File: src/rtl/frame_stat_tracker_pkg.sv
// frame_stat_pkg
//   Shared definitions for the frame statistics tracker.
//   - DEF_DW / DEF_FRAME_LEN : default sample width and frame length
//   - state_e                : controller states, 2-bit encoding
package frame_stat_pkg;

  localparam int DEF_DW        = 4;
  localparam int DEF_FRAME_LEN = 8;

  typedef enum logic [1:0] {
    IDLE   = 2'd0,
    ACCUM  = 2'd1,
    REPORT = 2'd2
  } state_e;

endpackage

File: src/rtl/frame_stat_tracker_if.sv
// frame_stat_tracker_if
//   Groups the frame-start request, the sample stream and the result stream.
//   Ports (by modport, "slave" is the tracker side):
//     start, thresh        frame start request and its threshold
//     in_valid, in_data    sample stream, in_ready back-pressure
//     out_valid, out_ready result handshake
//     max_val, min_val     frame extremes
//     n_gt, n_eq, n_lt     per-class sample counts
//     busy                 frame in progress or result pending
interface frame_stat_tracker_if
  import frame_stat_pkg::*;
#(
  parameter int DW    = DEF_DW,
  parameter int CNT_W = $clog2(DEF_FRAME_LEN + 1)
);

  logic             start;
  logic [DW-1:0]    thresh;
  logic             in_valid;
  logic [DW-1:0]    in_data;
  logic             in_ready;
  logic             out_valid;
  logic             out_ready;
  logic [DW-1:0]    max_val;
  logic [DW-1:0]    min_val;
  logic [CNT_W-1:0] n_gt;
  logic [CNT_W-1:0] n_eq;
  logic [CNT_W-1:0] n_lt;
  logic             busy;

  // Producer of samples and consumer of results
  modport master (
    output start, thresh, in_valid, in_data, out_ready,
    input  in_ready, out_valid, max_val, min_val, n_gt, n_eq, n_lt, busy
  );

  // The tracker itself
  modport slave (
    input  start, thresh, in_valid, in_data, out_ready,
    output in_ready, out_valid, max_val, min_val, n_gt, n_eq, n_lt, busy
  );

endinterface

File: src/rtl/frame_stat_tracker_mag_cmp.sv
// mag_cmp
//   Combinational three-way unsigned magnitude compare of a_i against b_i.
//   Ports:
//     a_i, b_i  operands (DW bits, unsigned)
//     gt_o      a_i > b_i
//     eq_o      a_i == b_i
//     lt_o      a_i < b_i
module mag_cmp
  import frame_stat_pkg::*;
#(
  parameter int DW = DEF_DW
) (
  input  logic [DW-1:0] a_i,
  input  logic [DW-1:0] b_i,
  output logic          gt_o,
  output logic          eq_o,
  output logic          lt_o
);

  assign gt_o = (a_i >  b_i);
  assign eq_o = (a_i == b_i);
  assign lt_o = (a_i <  b_i);

endmodule

File: src/rtl/frame_stat_tracker.sv
// frame_stat_tracker
//   Collects a frame of FRAME_LEN unsigned samples, classifies each against a
//   threshold captured when the frame starts, tracks the frame max/min and
//   offers {max, min, n_gt, n_eq, n_lt} on a valid/ready result handshake.
//   Ports:
//     clk    rising-edge clock
//     rst_n  asynchronous active-low reset
//     bus    frame_stat_tracker_if.slave (start/thresh, sample stream,
//            result stream, busy)
module frame_stat_tracker
  import frame_stat_pkg::*;
#(
  parameter int DW        = DEF_DW,
  parameter int FRAME_LEN = DEF_FRAME_LEN,
  parameter int CNT_W     = $clog2(FRAME_LEN + 1)
) (
  input  logic clk,
  input  logic rst_n,
  frame_stat_tracker_if.slave bus
);

  localparam int              IDX_W    = (FRAME_LEN > 1) ? $clog2(FRAME_LEN) : 1;
  localparam logic [IDX_W-1:0] LAST_IDX = IDX_W'(FRAME_LEN - 1);
  localparam logic [DW-1:0]    ALL_ONES = {DW{1'b1}};

  state_e           state_q, state_d;
  logic [DW-1:0]    thresh_q, thresh_d;
  logic [DW-1:0]    max_q, max_d;
  logic [DW-1:0]    min_q, min_d;
  logic [CNT_W-1:0] gt_q, gt_d;
  logic [CNT_W-1:0] eq_q, eq_d;
  logic [CNT_W-1:0] lt_q, lt_d;
  logic [IDX_W-1:0] idx_q, idx_d;

  logic accept;
  logic thGt, thEq, thLt;
  logic mxGt, mxEq, mxLt;
  logic mnGt, mnEq, mnLt;
  logic unused_flags;

  // Classification against the captured threshold
  mag_cmp #(.DW(DW)) u_cmp_thresh (
    .a_i(bus.in_data), .b_i(thresh_q), .gt_o(thGt), .eq_o(thEq), .lt_o(thLt)
  );

  // Running-max update: strictly greater only, ties leave max unchanged
  mag_cmp #(.DW(DW)) u_cmp_max (
    .a_i(bus.in_data), .b_i(max_q), .gt_o(mxGt), .eq_o(mxEq), .lt_o(mxLt)
  );

  // Running-min update: strictly less only, ties leave min unchanged
  mag_cmp #(.DW(DW)) u_cmp_min (
    .a_i(bus.in_data), .b_i(min_q), .gt_o(mnGt), .eq_o(mnEq), .lt_o(mnLt)
  );

  assign unused_flags = mxEq | mxLt | mnGt | mnEq;

  // Handshake flags are pure state decodes so they react in the cycle the
  // state changes, while all result fields come straight from registers.
  assign bus.in_ready  = (state_q == ACCUM);
  assign bus.out_valid = (state_q == REPORT);
  assign bus.busy      = (state_q != IDLE);
  assign accept        = bus.in_valid & bus.in_ready;

  assign bus.max_val = max_q;
  assign bus.min_val = min_q;
  assign bus.n_gt    = gt_q;
  assign bus.n_eq    = eq_q;
  assign bus.n_lt    = lt_q;

  // State and statistics registers; min resets to all-ones so the first
  // sample of a frame always replaces it.
  always_ff @(posedge clk or negedge rst_n) begin
    if (!rst_n) begin
      state_q  <= IDLE;
      thresh_q <= '0;
      max_q    <= '0;
      min_q    <= ALL_ONES;
      gt_q     <= '0;
      eq_q     <= '0;
      lt_q     <= '0;
      idx_q    <= '0;
    end else begin
      state_q  <= state_d;
      thresh_q <= thresh_d;
      max_q    <= max_d;
      min_q    <= min_d;
      gt_q     <= gt_d;
      eq_q     <= eq_d;
      lt_q     <= lt_d;
      idx_q    <= idx_d;
    end
  end

  // Next-state and statistics update. Start is only looked at in IDLE, so a
  // start that coincides with the result handshake just returns to IDLE.
  // idx is not advanced on the final accept; it is cleared at the next start.
  always_comb begin
    state_d  = state_q;
    thresh_d = thresh_q;
    max_d    = max_q;
    min_d    = min_q;
    gt_d     = gt_q;
    eq_d     = eq_q;
    lt_d     = lt_q;
    idx_d    = idx_q;

    case (state_q)
      IDLE: begin
        if (bus.start) begin
          thresh_d = bus.thresh;
          max_d    = '0;
          min_d    = ALL_ONES;
          gt_d     = '0;
          eq_d     = '0;
          lt_d     = '0;
          idx_d    = '0;
          state_d  = ACCUM;
        end
      end
      ACCUM: begin
        if (accept) begin
          if (thGt)      gt_d = gt_q + CNT_W'(1);
          else if (thEq) eq_d = eq_q + CNT_W'(1);
          else if (thLt) lt_d = lt_q + CNT_W'(1);
          if (mxGt) max_d = bus.in_data;
          if (mnLt) min_d = bus.in_data;
          if (idx_q == LAST_IDX) state_d = REPORT;
          else                   idx_d   = idx_q + IDX_W'(1);
        end
      end
      REPORT: begin
        if (bus.out_ready) state_d = IDLE;
      end
      default: state_d = IDLE;
    endcase
  end

endmodule
File: src/flat_wrapper.sv
// flat-port wrapper written by rule: the top's interface ports become plain ports
module frame_stat_tracker_flat import frame_stat_pkg::*;
#(
  parameter int DW        = DEF_DW,
  parameter int FRAME_LEN = DEF_FRAME_LEN,
  parameter int CNT_W     = $clog2(FRAME_LEN + 1)
)
  (clk, rst_n, bus_start, bus_thresh, bus_in_valid, bus_in_data, bus_out_ready, bus_in_ready, bus_out_valid, bus_max_val, bus_min_val, bus_n_gt, bus_n_eq, bus_n_lt, bus_busy);
  frame_stat_tracker_if #(.DW(DW), .CNT_W(CNT_W)) bus_i ();
  input  logic clk;
  input  logic rst_n;
  input wire logic [$bits(bus_i.start)-1:0] bus_start;
  input wire logic [$bits(bus_i.thresh)-1:0] bus_thresh;
  input wire logic [$bits(bus_i.in_valid)-1:0] bus_in_valid;
  input wire logic [$bits(bus_i.in_data)-1:0] bus_in_data;
  input wire logic [$bits(bus_i.out_ready)-1:0] bus_out_ready;
  output wire logic [$bits(bus_i.in_ready)-1:0] bus_in_ready;
  output wire logic [$bits(bus_i.out_valid)-1:0] bus_out_valid;
  output wire logic [$bits(bus_i.max_val)-1:0] bus_max_val;
  output wire logic [$bits(bus_i.min_val)-1:0] bus_min_val;
  output wire logic [$bits(bus_i.n_gt)-1:0] bus_n_gt;
  output wire logic [$bits(bus_i.n_eq)-1:0] bus_n_eq;
  output wire logic [$bits(bus_i.n_lt)-1:0] bus_n_lt;
  output wire logic [$bits(bus_i.busy)-1:0] bus_busy;
  assign bus_i.start = bus_start;
  assign bus_i.thresh = bus_thresh;
  assign bus_i.in_valid = bus_in_valid;
  assign bus_i.in_data = bus_in_data;
  assign bus_i.out_ready = bus_out_ready;
  assign bus_in_ready = bus_i.in_ready;
  assign bus_out_valid = bus_i.out_valid;
  assign bus_max_val = bus_i.max_val;
  assign bus_min_val = bus_i.min_val;
  assign bus_n_gt = bus_i.n_gt;
  assign bus_n_eq = bus_i.n_eq;
  assign bus_n_lt = bus_i.n_lt;
  assign bus_busy = bus_i.busy;
  frame_stat_tracker #(.DW(DW), .FRAME_LEN(FRAME_LEN), .CNT_W(CNT_W)) u_core (.clk(clk), .rst_n(rst_n), .bus(bus_i));
endmodule
File: config.mk
export PLATFORM = asap7
export DESIGN_NAME = frame_stat_tracker_flat
export DESIGN_NICKNAME = d
export VERILOG_FILES = /design/src/rtl/frame_stat_tracker_pkg.sv /design/src/rtl/frame_stat_tracker_if.sv /design/src/rtl/frame_stat_tracker_mag_cmp.sv /design/src/rtl/frame_stat_tracker.sv /design/src/flat_wrapper.sv
export SDC_FILE = /design/constraint.sdc
export NUM_CORES = 1
export LEC_CHECK = 0
export BUFFER_PORTS_ARGS = -buffer_cell BUFx2_ASAP7_75t_R
export CAP_MARGIN = 20
export CORE_ASPECT_RATIO = 1.5
export CORE_UTILIZATION = 43
export CORNER = BC
export CTS_BUF_LIST = BUFx4_ASAP7_75t_R BUFx8_ASAP7_75t_R
export DETAILED_ROUTE_END_ITERATION = 8
export PLACE_DENSITY = 0.71
export REMOVE_ABC_BUFFERS = 1
export SYNTH_ARGS = -nofsm -noshare
export SYNTH_HDL_FRONTEND = slang
export SYNTH_HIERARCHICAL = 1
export SYNTH_MINIMUM_KEEP_SIZE = 0
export SYNTH_SLANG_ARGS = --single-unit
File: constraint.sdc
# times in ps, capacitances in fF
create_clock -name clk -period 520 [get_ports clk]
set_clock_uncertainty 15 [all_clocks]
set_input_delay 26 -clock clk [delete_from_list [all_inputs] [get_ports clk]]
set_output_delay 26 -clock clk [all_outputs]
set_load 0.5 [all_outputs]
# Word-level counts from Yosys, hierarchy flattened
# Index checks and enable logic that the tools add are counted.
[totals] out_inout_bits=23 ff_bits=29 word_cells=73
[classes] muxes=29 n_lt_le_gt_ge=4 add_sub_neg=4 reduce_logical=11 bitwise=1 n_eq_ne=16
[op_table] operator="$mux W4" count=15
[op_table] operator="$pmux W4 S2" count=5
[op_table] operator="$ne A2 B2 Y1 const B" count=12
[op_table] operator="$reduce_and A4 Y1" count=5
[op_table] operator="$add A4 B1 Y4 const B" count=3
[op_table] operator="$mux W3" count=3
[op_table] operator="$gt A4 B4 Y1" count=2
[op_table] operator="$lt A4 B4 Y1" count=2
[op_table] operator="$mux W2" count=4
[op_table] operator="$pmux W2 S3" count=1
[op_table] operator="$pmux W3 S2" count=1
[op_table] operator="$reduce_and A6 Y1" count=1
[op_table] operator="$reduce_and A5 Y1" count=1
[op_table] operator="$eq A4 B4 Y1" count=1
[op_table] operator="$reduce_bool A2 Y1" count=2
[op_table] operator="$add A3 B1 Y3 const B" count=1
[op_table] operator="$eq A3 B3 Y1 const B" count=1
[op_table] operator="$eq A2 B1 Y1 const B" count=1
[op_table] operator="$eq A2 B2 Y1 const B" count=1
[op_table] operator="$logic_not A2 Y1" count=1
[op_table] operator="$reduce_and A2 Y1" count=1
[op_table] operator="$and A1 B1 Y1" count=1

# Longest topological paths before layout
# Gate-level depths: netlist (run 1).
[depth] ltp_word=6 depth_mapped=9 mapped_depth_nobuf=9

# By module
# Netlist (run 1), hierarchy kept.
[modules_own_cells] mod="frame_stat_tracker" seq_area_each_um2=10.993 instances=1 area_per_inst_um2=24.028 cells_each=177
[modules_own_cells] mod="mag_cmp" seq_area_each_um2=0.000 instances=3 area_per_inst_um2=1.925 cells_each=18

# Worst setup path before layout (run 1)
# OpenSTA, ideal clock, no wires.
[synth_timing] path_kind="reg2reg" from="register u_core.thresh_q[2]" to="register u_core.eq_q[3] (netlist: u_core/bus.n_eq[3])" setup_slack_ps=283.7 setup_time_ps=14.9 synth_period_minus_slack_ps=236.3 stages_incl_launch_ff=10 t_arrival_ps=206.4 required_time_ps=490.1 cell_sequence="DFFASRHQNx1 -> INVx1 -> INVx2 -> AND2x2 -> MAJx2 -> AO21x2 -> INVx1 -> AND5x1 -> AND5x1 -> AO221x1"
[synth_between] elab_chain_len=3
[synth_lines] item="start: declaration" line="frame_stat_tracker.sv:27" text="logic [DW-1:0] thresh_q, thresh_d;"
[synth_lines] item="start signal: assignment" line="frame_stat_tracker.sv:85" text="thresh_q <= thresh_d;"
[synth_lines] item="$gt A4 B4 Y1" line="frame_stat_tracker_mag_cmp.sv:20" text="assign gt_o = (a_i > b_i);"
[synth_lines] item="net u_core.thGt" line="frame_stat_tracker.sv:36" text="logic thGt, thEq, thLt;"
[synth_lines] item="$ne A2 B2 Y1 (no line)"
[synth_lines] item="$reduce_and A5 Y1 (no line)"
[synth_lines] item="end signal: assignment" line="frame_stat_tracker.sv:89" text="eq_q <= eq_d;"
[synth_lines] item="end: declaration" line="frame_stat_tracker.sv:31" text="logic [CNT_W-1:0] eq_q, eq_d;"
# The timed path passes the listed nets, and every way through them passes these cells.
# A chain may end at the register's enable or synchronous reset.

# Worst setup path in the final report (run 1)
[layout_timing] from="register u_core.state_q[0]" to="output bus_in_ready"
[layout_between] elab_chain_len=1
[layout_lines] item="start: declaration" line="frame_stat_tracker.sv:26" text="state_e state_q, state_d;"
[layout_lines] item="start signal: assignment" line="frame_stat_tracker.sv:84" text="state_q <= state_d;"
[layout_lines] item="$eq A2 B1 Y1" line="frame_stat_tracker.sv:60" text="assign bus.in_ready = (state_q == ACCUM);"
[layout_lines] item="end: declaration" line="flat_wrapper.sv:17" text="output wire logic [$bits(bus_i.in_ready)-1:0] bus_in_ready;"
# No other way between the ends.

==> results of run 1 <==
metrics by stage:
step | utilization | hold WS [ps] | cells | power [mW] | cell area, sq um
6_report | 0.5501 | 1.185 | 368 | 0.5176 | 35.23
5_1_grt | 0.5501 | 1.946 | 368 | 0.5378 | 35.23
4_1_cts | 0.5501 | 1.175 | 368 | 0.5192 | 35.23
3_5_place_dp | 0.5216 | 24.76 | 345 | 0.4592 | 33.40
3_3_place_gp | 0.5216 | 24.63 | 345 | 0.4563 | 33.40
2_1_floorplan | - | -14.79 | 238 | 0.4012 | 28.75
tightest hold or removal path: cells and delay by family:
family                 cells  cell delay [ps]
buffers and inverters      1               15
and+or+nand+nor            1               14
AOI/OAI and AO/OA          1               12
power by group:
| part | internal, mW | switching (mW) | total [mW] |
|---|---|---|---|
| combinational | 0.142 | 0.138 | 0.281 |
| sequential | 0.134 | 0.0444 | 0.179 |
| clock | 0.0287 | 0.0296 | 0.0583 |
| total | 0.305 | 0.212 | 0.518 |
metal layers:
layer / vias to the layer above / GRT usage / share of wire
M2: 1197 / 0.1241 / 0.36
M7: - / 0 / 0
M1: 842 / - / -
M6: 0 / 0 / 0
M4: 27 / 0.02081 / 0.055
M3: 82 / 0.1442 / 0.53
M5: 0 / 0.02785 / 0.055
cell type report:
type / instances / area [sq um]
Clock inverter: 2 / 0.1166
Fill cell: 365 / 28.81
Multi-Input combinational cell: 132 / 14.33
Tap cell: 72 / 2.100
Timing Repair Buffer: 50 / 3.645
Sequential cell: 29 / 10.99
Tie cell: 29 / 1.268
Inverter: 48 / 2.158
Clock buffer: 6 / 0.6124
flip-flops by register name, summed over array words and instances (netlist names):
register and cells:
u_core/thresh_q 4, u_core/bus.max_val 4, u_core/bus.min_val 4, u_core/state_q 2, u_core/bus.n_lt 4, u_core/idx_q 3
u_core/bus.n_gt 4, u_core/bus.n_eq 4
worst min-delay path by stage:
stage | startpoint | endpoint
after floorplan | rst_n | u_core/bus.min_val[0]
after global placement | u_core/bus.min_val[2] | u_core/bus.min_val[2]
after detailed placement | u_core/bus.min_val[2] | u_core/bus.min_val[2]
after CTS | bus_in_data[0] | u_core/bus.max_val[0]
after global routing | bus_in_data[0] | u_core/bus.max_val[0]
final | bus_in_data[0] | u_core/bus.max_val[0]
==> metrics.csv, run 1 <==
metric;value;unit
# diodes;0;
CTS max path bufs;2;
Final setup viols;0;
die area;103.3;sq um
cts bufs inserted;5;
max_cap viols;0;
Post-Synthesis Cells;219;
unrepaired setup endpoints after global routing;false;
DRT Pass-1 Iters;2;
Vias/cell;5.837;
Root Driver;BUFx4;
crit-path cells;INVx1 -> NAND2x1 -> INVx2 -> BUFx2;
core area;64.04;sq um
Final min period;319.5;ps
CP Buf/Inv Count;3;
final worst slack;200.5;ps
post-DP HPWL;392.7;um
Worst Setup End Kind;primary output;
commonest cells after routing, fill and taps aside;BUFx2, INVx1, DFFASRHQNx1, TIEHIx1, AO21x1;
Static Leak;18.11;nW
critical path type;reg -> out;
DRT antenna net count;0;
Max stage delay on crit path;82;ps
first-pass GRT wire length;858;um
final WL;525;um
synth warn;36;
Worst IR Drop VDD;2.053;mV
fin nets;308;
Fin Setup TNS;0;ps
vias in the first global route;2004;
Routed M3 length;278;um
Hold Crit Depth;3;
post-CTS sizing;0;
total congestion overflow;0;
Slowest-stage cell, CP;DFFASRHQNx1;
Initial Util;0.4438;
CP startpoint;u_core/state_q[0];
run status;finished clean;
layout cell share with drive strength beyond 1;0.3277;
via count;2148;
H-tree levels;2;
Avg Synthesized Cell Area;0.1298;sq um
1st-iter DRT viols;27;
Hold Fails Final Rpt;0;
Std-Cell Rows;36;
Final GP Congestion;0.5360;
CTS sink count;29;
Hold Path Class;in -> reg;
Setup WS pre-CTS;238.0;ps
cts hold-fix bufs;15;
Worst path top cell family by delay;buffers and inverters;
M2 wire length;187;um
IO Port Bufs;35;
most common cell after layout, fill and taps aside;BUFx2;
largest net degree at the start of global routing;27;
Critical Path Sink;bus_in_ready;
Die X-Extent;8.637;um
DR WL/cell;1.427;um
R2R cell count;5;
Worst Path Required;479;ps
CP Max Fanout;21;
Max-slew headroom;0.5210;
Worst path depth;4;
synthesized area;28.42;sq um
Layout area overhead;23.96;%
post-route DRC violation count;0;
crit path launch type;flop;
fmax;3130;MHz
M4 Wirelength;29;um
insertion delay to the later sink of the worst-skew pair;40;ps
Slew @ Worst Pin;153.3;ps
R2R Setup Slk;232;ps
postcts setup bufs;0;
boundary pin count;36;
R2R Path End;u_core/bus.n_gt[3];
Die Y;11.96;um
r2r startpoint;u_core/state_q[0];
Crit path arrival time;279;ps
final cycle utilization of the critical path;0.6145;
Clock Pin Slew Worst Setup and Hold Paths;15;ps
Slew Viols, Final;0;
GRT Resource Usage Total;0.06504;
CTS tree;done;
pwr dens;14690;mW/mm^2
(Power assumes the default switching activity.)
==> inputs of run 2 (changes only) <==
clock period = 330 ps   (was 520 ps; I/O delays follow)
==> run 2 against run 1 <==
Compared with the run above: total power increased by 62%; sequential share of layout area down 0.77 points; clock power rose by 69%; cell count increased by 2.7%; utilization is 1.4 points higher; hold slack better by 0.061 ps; critical path depth did not move; critical endpoint unchanged; combinational power grew 66%; global-route usage up 0.34 points; register-to-register slack lost 150 ps; final area up 2.5%; die area unchanged.
==> metrics.csv, run 2 (same netlist as run 1, synthesis figures left out) <==
metric;value;unit;change
run status;finished clean;;
commonest cells after routing, fill and taps aside;BUFx2, INVx1, DFFASRHQNx1, TIEHIx1, AO21x1;;
post-route cell area;36.11;sq um;+2.5%
cts bufs inserted;5;;unchanged
cts hold-fix bufs;24;;+9
Worst Setup End Kind;primary output;;
M4 Wirelength;33;um;+14%
Hold Fails Final Rpt;0;;unchanged
post-route DRC violation count;0;;unchanged
1st-iter DRT viols;45;;+67%
Slew Viols, Final;0;;unchanged
Initial Util;0.4438;;unchanged
Worst IR Drop VDD;4.186;mV;+100%
Worst Path Required;299;ps;-180 ps
CTS sink count;29;;unchanged
GRT Resource Usage Total;0.06847;;+0.003435
core area;64.04;sq um;unchanged
Die Y;11.96;um;unchanged
Slew @ Worst Pin;109.4;ps;-43.84 ps
postcts setup bufs;0;;unchanged
insertion delay to the later sink of the worst-skew pair;39;ps;about the same
layout cell share with drive strength beyond 1;0.3497;;+0.02197
CTS max path bufs;2;;unchanged
Design Power;0.8360;mW;+62%
crit path launch type;flop;;
Top Layer Used;M5;;
fin nets;319;;+3.6%
DRT Pass-1 Iters;3;;+1
M2 wire length;184;um;-1.6%
via count;2144;;-0.19%
final WL;529;um;+0.76%
DR WL/cell;1.399;um;-1.9%
IO Port Bufs;35;;unchanged
first-pass GRT wire length;906;um;+5.6%
most common cell after layout, fill and taps aside;BUFx2;;
Non-Filler Instances;378;;+2.7%
Fillers;353;;-3.3%
Die X-Extent;8.637;um;unchanged
dpl cells;347;;+0.58%
fmax;3826;MHz;
multi-input logic area;14.33;sq um;unchanged
Final setup viols;0;;unchanged
Hold Path Class;in -> reg;;
Max-slew headroom;0.6580;;+0.1370
Vias/cell;5.672;;-2.8%
unrepaired setup endpoints after global routing;false;;
Std-Cell Rows;36;;unchanged
post-CTS sizing;0;;unchanged
total congestion overflow;0;;unchanged
Placed Area;33.58;sq um;+0.52%
boundary pin count;36;;unchanged
Root Driver;BUFx4;;
Final GP Congestion;0.5133;;-4.2%
Final min period;261.4;ps;
Max stage delay on crit path;57;ps;-25 ps
final core occ;0.5640;;+0.01389
DRT antenna net count;0;;unchanged
largest net degree at the start of global routing;26;;-3.7%
Static Leak;18.80;nW;+3.8%
pwr dens;23150;mW/mm^2;+58%
H-tree levels;2;;unchanged
Layout area overhead;27.09;%;
post-DP HPWL;396.1;um;+0.87%
final cycle utilization of the critical path;0.7920;;
CP Max Fanout;21;;unchanged
storage element area;10.99;sq um;unchanged
max_cap viols;0;;unchanged
critical path type;reg -> out;;
Routed M3 length;282;um;+1.4%
die area;103.3;sq um;unchanged
Fin Setup TNS;0;ps;unchanged
Slowest-stage cell, CP;DFFASRHQNx1;;
crit-path cells;INVx1 -> NAND2x1 -> INVx2 -> BUFx2;;
Clock Pin Slew Worst Setup and Hold Paths;14;ps;-2 ps
vias in the first global route;2075;;+3.5%
CTS tree;done;;
Crit path arrival time;230;ps;-49 ps
# diodes;0;;unchanged
-- run 2: changes by cell type in the layout (fill, tap and decap cells not counted), sizes merged --
cell / delta
BUF: +12
INV: -2
-- run 2: power breakdown --
part	leakage (nW)	total [mW]	switching (mW)	internal [mW]
Sequential	3.39	0.271	0.0596	0.212
Combinational	14.8	0.466	0.231	0.235
Clock	0.609	0.0988	0.0421	0.0568
Total	18.8	0.836	0.333	0.503
-- run 2: routing by layer --
| layer | GRT usage | vias to the layer above |
|---|---|---|
| M7 | 0 | - |
| M6 | 0 | 0 |
| M5 | 0.03038 | 0 |
| M4 | 0.02042 | 28 |
| M3 | 0.1507 | 97 |
| M2 | 0.1325 | 1155 |
| M1 | - | 864 |
-- run 2: cell type report --
| class | count | share of cell area |
|---|---|---|
| clock buffers | 7 | 0.02180 |
| inverters | 48 | 0.05975 |
| multi-input cells | 132 | 0.3968 |
| flip-flops and latches | 29 | 0.3044 |
| well taps | 72 | 0.05813 |
| tie cells | 29 | 0.03512 |
| repair buffers | 61 | 0.1239 |
-- run 2: path summary, 6_finish.rpt --
path,startpoint,endpoint,slack [ps],cells after the start
max,u_core/state_q[0],bus_in_ready,69,4
min,bus_out_ready,u_core/state_q[1],1,5
max reg2reg,u_core/thresh_q[2],u_core/bus.n_eq[3],83,9
min reg2reg,u_core/bus.min_val[3],u_core/bus.min_val[3],24,1
max in group asynchronous,rst_n,u_core/bus.max_val[2],262,5
min in group asynchronous,rst_n,u_core/bus.min_val[1],8,5
-- run 2: metrics by stage --
step           hold slack, ps  setup slack, ps
2_1_floorplan          -24.29            72.07
3_3_place_gp            16.34            89.32
3_5_place_dp            16.57            87.04
4_1_cts                0.1855            68.84
5_1_grt               0.08522            55.24
6_report                1.245            68.64
-- run 2: worst max-delay path: cells and delay by family, from the launching register on --
| kind | cells | cell delay (ps) |
|---|---|---|
| buffers and inverters | 3 | 81 |
| flip-flops | 1 | 57 |
| AND/OR/NAND/NOR | 1 | 50 |
==> inputs of run 3 (changes only) <==
ABC_AREA = 1   (was unset)
PLACE_DENSITY = 0.7   (was 0.71)
clock period = 270 ps   (was 330 ps; I/O delays follow)
==> run 3 against run 2 <==
Compared with the run above: clock power up 40%; flip-flop and latch count unchanged; sequential power about the same; total power up 46%; non-clock buffer count up 6; via count up 13%; sequential share of layout area down 4.7 points.
==> metrics.csv, run 3 <==
metric;value;unit;change
critical path type;reg -> out;;
cts bufs inserted;5;;unchanged
Slew @ Worst Pin;85.29;ps;-24.15 ps
CTS tree;done;;
DR WL/cell;1.328;um;-5.1%
Initial Util;0.4382;;-0.005601
via count;2414;;+13%
Avg Synthesized Cell Area;0.1268;sq um;-2.3%
most common cell after layout, fill and taps aside;BUFx2;;
final WL;591;um;+12%
post-route DRC violation count;0;;unchanged
postcts setup bufs;0;;unchanged
commonest cells after routing, fill and taps aside;BUFx2, INVx1, OAI21x1;;
first-pass GRT wire length;1036;um;+14%
final cycle utilization of the critical path;0.8722;;
total congestion overflow;0;;unchanged
Placed Area;39.69;sq um;+18%
fin nets;377;;+18%
Setup WS pre-CTS;40.50;ps;-46.54 ps
Std-Cell Rows;40;;+11%
Slew Viols, Final;0;;unchanged
synth warn;36;;unchanged
CP Max Fanout;10;;-52%
Die X-Extent;9.258;um;+7.2%
crit path launch type;flop;;
final core occ;0.5498;;-0.01417
Final setup viols;0;;unchanged
Non-Filler Instances;445;;+18%
Layout area overhead;25.48;%;
post-CTS sizing;0;;unchanged
pwr dens;28710;mW/mm^2;+24%
Final GP Congestion;0.5076;;-1.1%
1st-iter DRT viols;22;;-51%
Worst IR Drop VDD;5.606;mV;+34%
CTS max path bufs;2;;unchanged
insertion delay to the later sink of the worst-skew pair;41;ps;+2 ps
vias in the first global route;2404;;+16%
Max-slew headroom;0.7335;;+0.07546
Post-Synthesis Cells;268;;+22%
largest net degree at the start of global routing;26;;unchanged
Hold Fails Final Rpt;0;;unchanged
Clock Pin Slew Worst Setup and Hold Paths;14;ps;about the same
Final min period;235.5;ps;
Vias/cell;5.425;;-4.4%
DRT Pass-1 Iters;2;;-1
final worst slack;34.50;ps;-34.14 ps
DRT antenna net count;0;;unchanged
boundary pin count;36;;unchanged
die area;119.3;sq um;+16%
CTS sink count;29;;unchanged
Die Y;12.89;um;+7.8%
GRT Resource Usage Total;0.06808;;-0.0003915
synthesized area;33.99;sq um;+20%
max_cap viols;0;;unchanged
unrepaired setup endpoints after global routing;false;;
Static Leak;21.51;nW;+14%
dpl cells;409;;+18%
post-route cell area;42.65;sq um;+18%
Crit path arrival time;207;ps;-23 ps
Root Driver;BUFx4;;
Fin Setup TNS;0;ps;unchanged
Hold Path Class;in -> reg;;
# diodes;0;;unchanged
Worst Setup End Kind;primary output;;
cts hold-fix bufs;28;;+17%
post-DP HPWL;453.3;um;+14%
IO Port Bufs;35;;unchanged
fmax;4246;MHz;
layout cell share with drive strength beyond 1;0.2849;;-0.06474
run status;finished clean;;
Worst Path Required;242;ps;-57 ps
core area;77.57;sq um;+21%
H-tree levels;2;;unchanged
-- run 3: critical path, cell delays in order (launching register included) --
cell and delay [ps]:
DFFASRHQNx1 75, INVx5 16, NAND2x1 13, INVx1 33, BUFx2 25
-- run 3: layout make-up --
class | count | area [sq um]
sequential | 29 | 10.99
fill | 466 | 34.92
tie | 29 | 1.268
timing repair buffer | 67 | 4.943
multi-input combinational | 172 | 19.51
clock buffer | 7 | 0.8602
clock inverter | 1 | 0.05832
inverter | 60 | 2.683
tap | 80 | 2.333
-- run 3: final timing paths --
kind	startpoint	endpoint	slack, ps	cells past startpoint
min reg2reg	u_core/bus.min_val[1]	u_core/bus.min_val[1]	32	3
max in group asynchronous	rst_n	u_core/bus.max_val[1]	192	6
min in group asynchronous	rst_n	u_core/bus.min_val[3]	11	6
max	u_core/state_q[0]	bus_in_ready	34	4
min	bus_in_valid	u_core/state_q[0]	1	6
max reg2reg	u_core/thresh_q[3]	u_core/bus.n_eq[2]	38	10
-- run 3: where the power goes --
| group | total (mW) | switching [mW] | internal [mW] | leakage, nW |
|---|---|---|---|---|
| Combinational | 0.816 | 0.519 | 0.297 | 17.6 |
| Clock | 0.138 | 0.0592 | 0.0784 | 0.718 |
| Sequential | 0.271 | 0.0507 | 0.220 | 3.18 |
-- run 3: through the flow --
| step | power, mW | hold slack (ps) |
|---|---|---|
| 2_1_floorplan | 0.9427 | -27.29 |
| 3_3_place_gp | 1.069 | 14.87 |
| 3_5_place_dp | 1.074 | 15.12 |
| 4_1_cts | 1.232 | 0.4768 |
| 5_1_grt | 1.279 | 2.176 |
| 6_report | 1.224 | 1.421 |
-- run 3: routing by layer --
layer	up-vias	wire length (um)	global-route usage
M1	979	-	-
M2	1328	203	0.1257
M3	80	325	0.1522
M4	27	31	0.02179
M5	0	30	0.03112
M6	0	0	0
M7	-	0	0
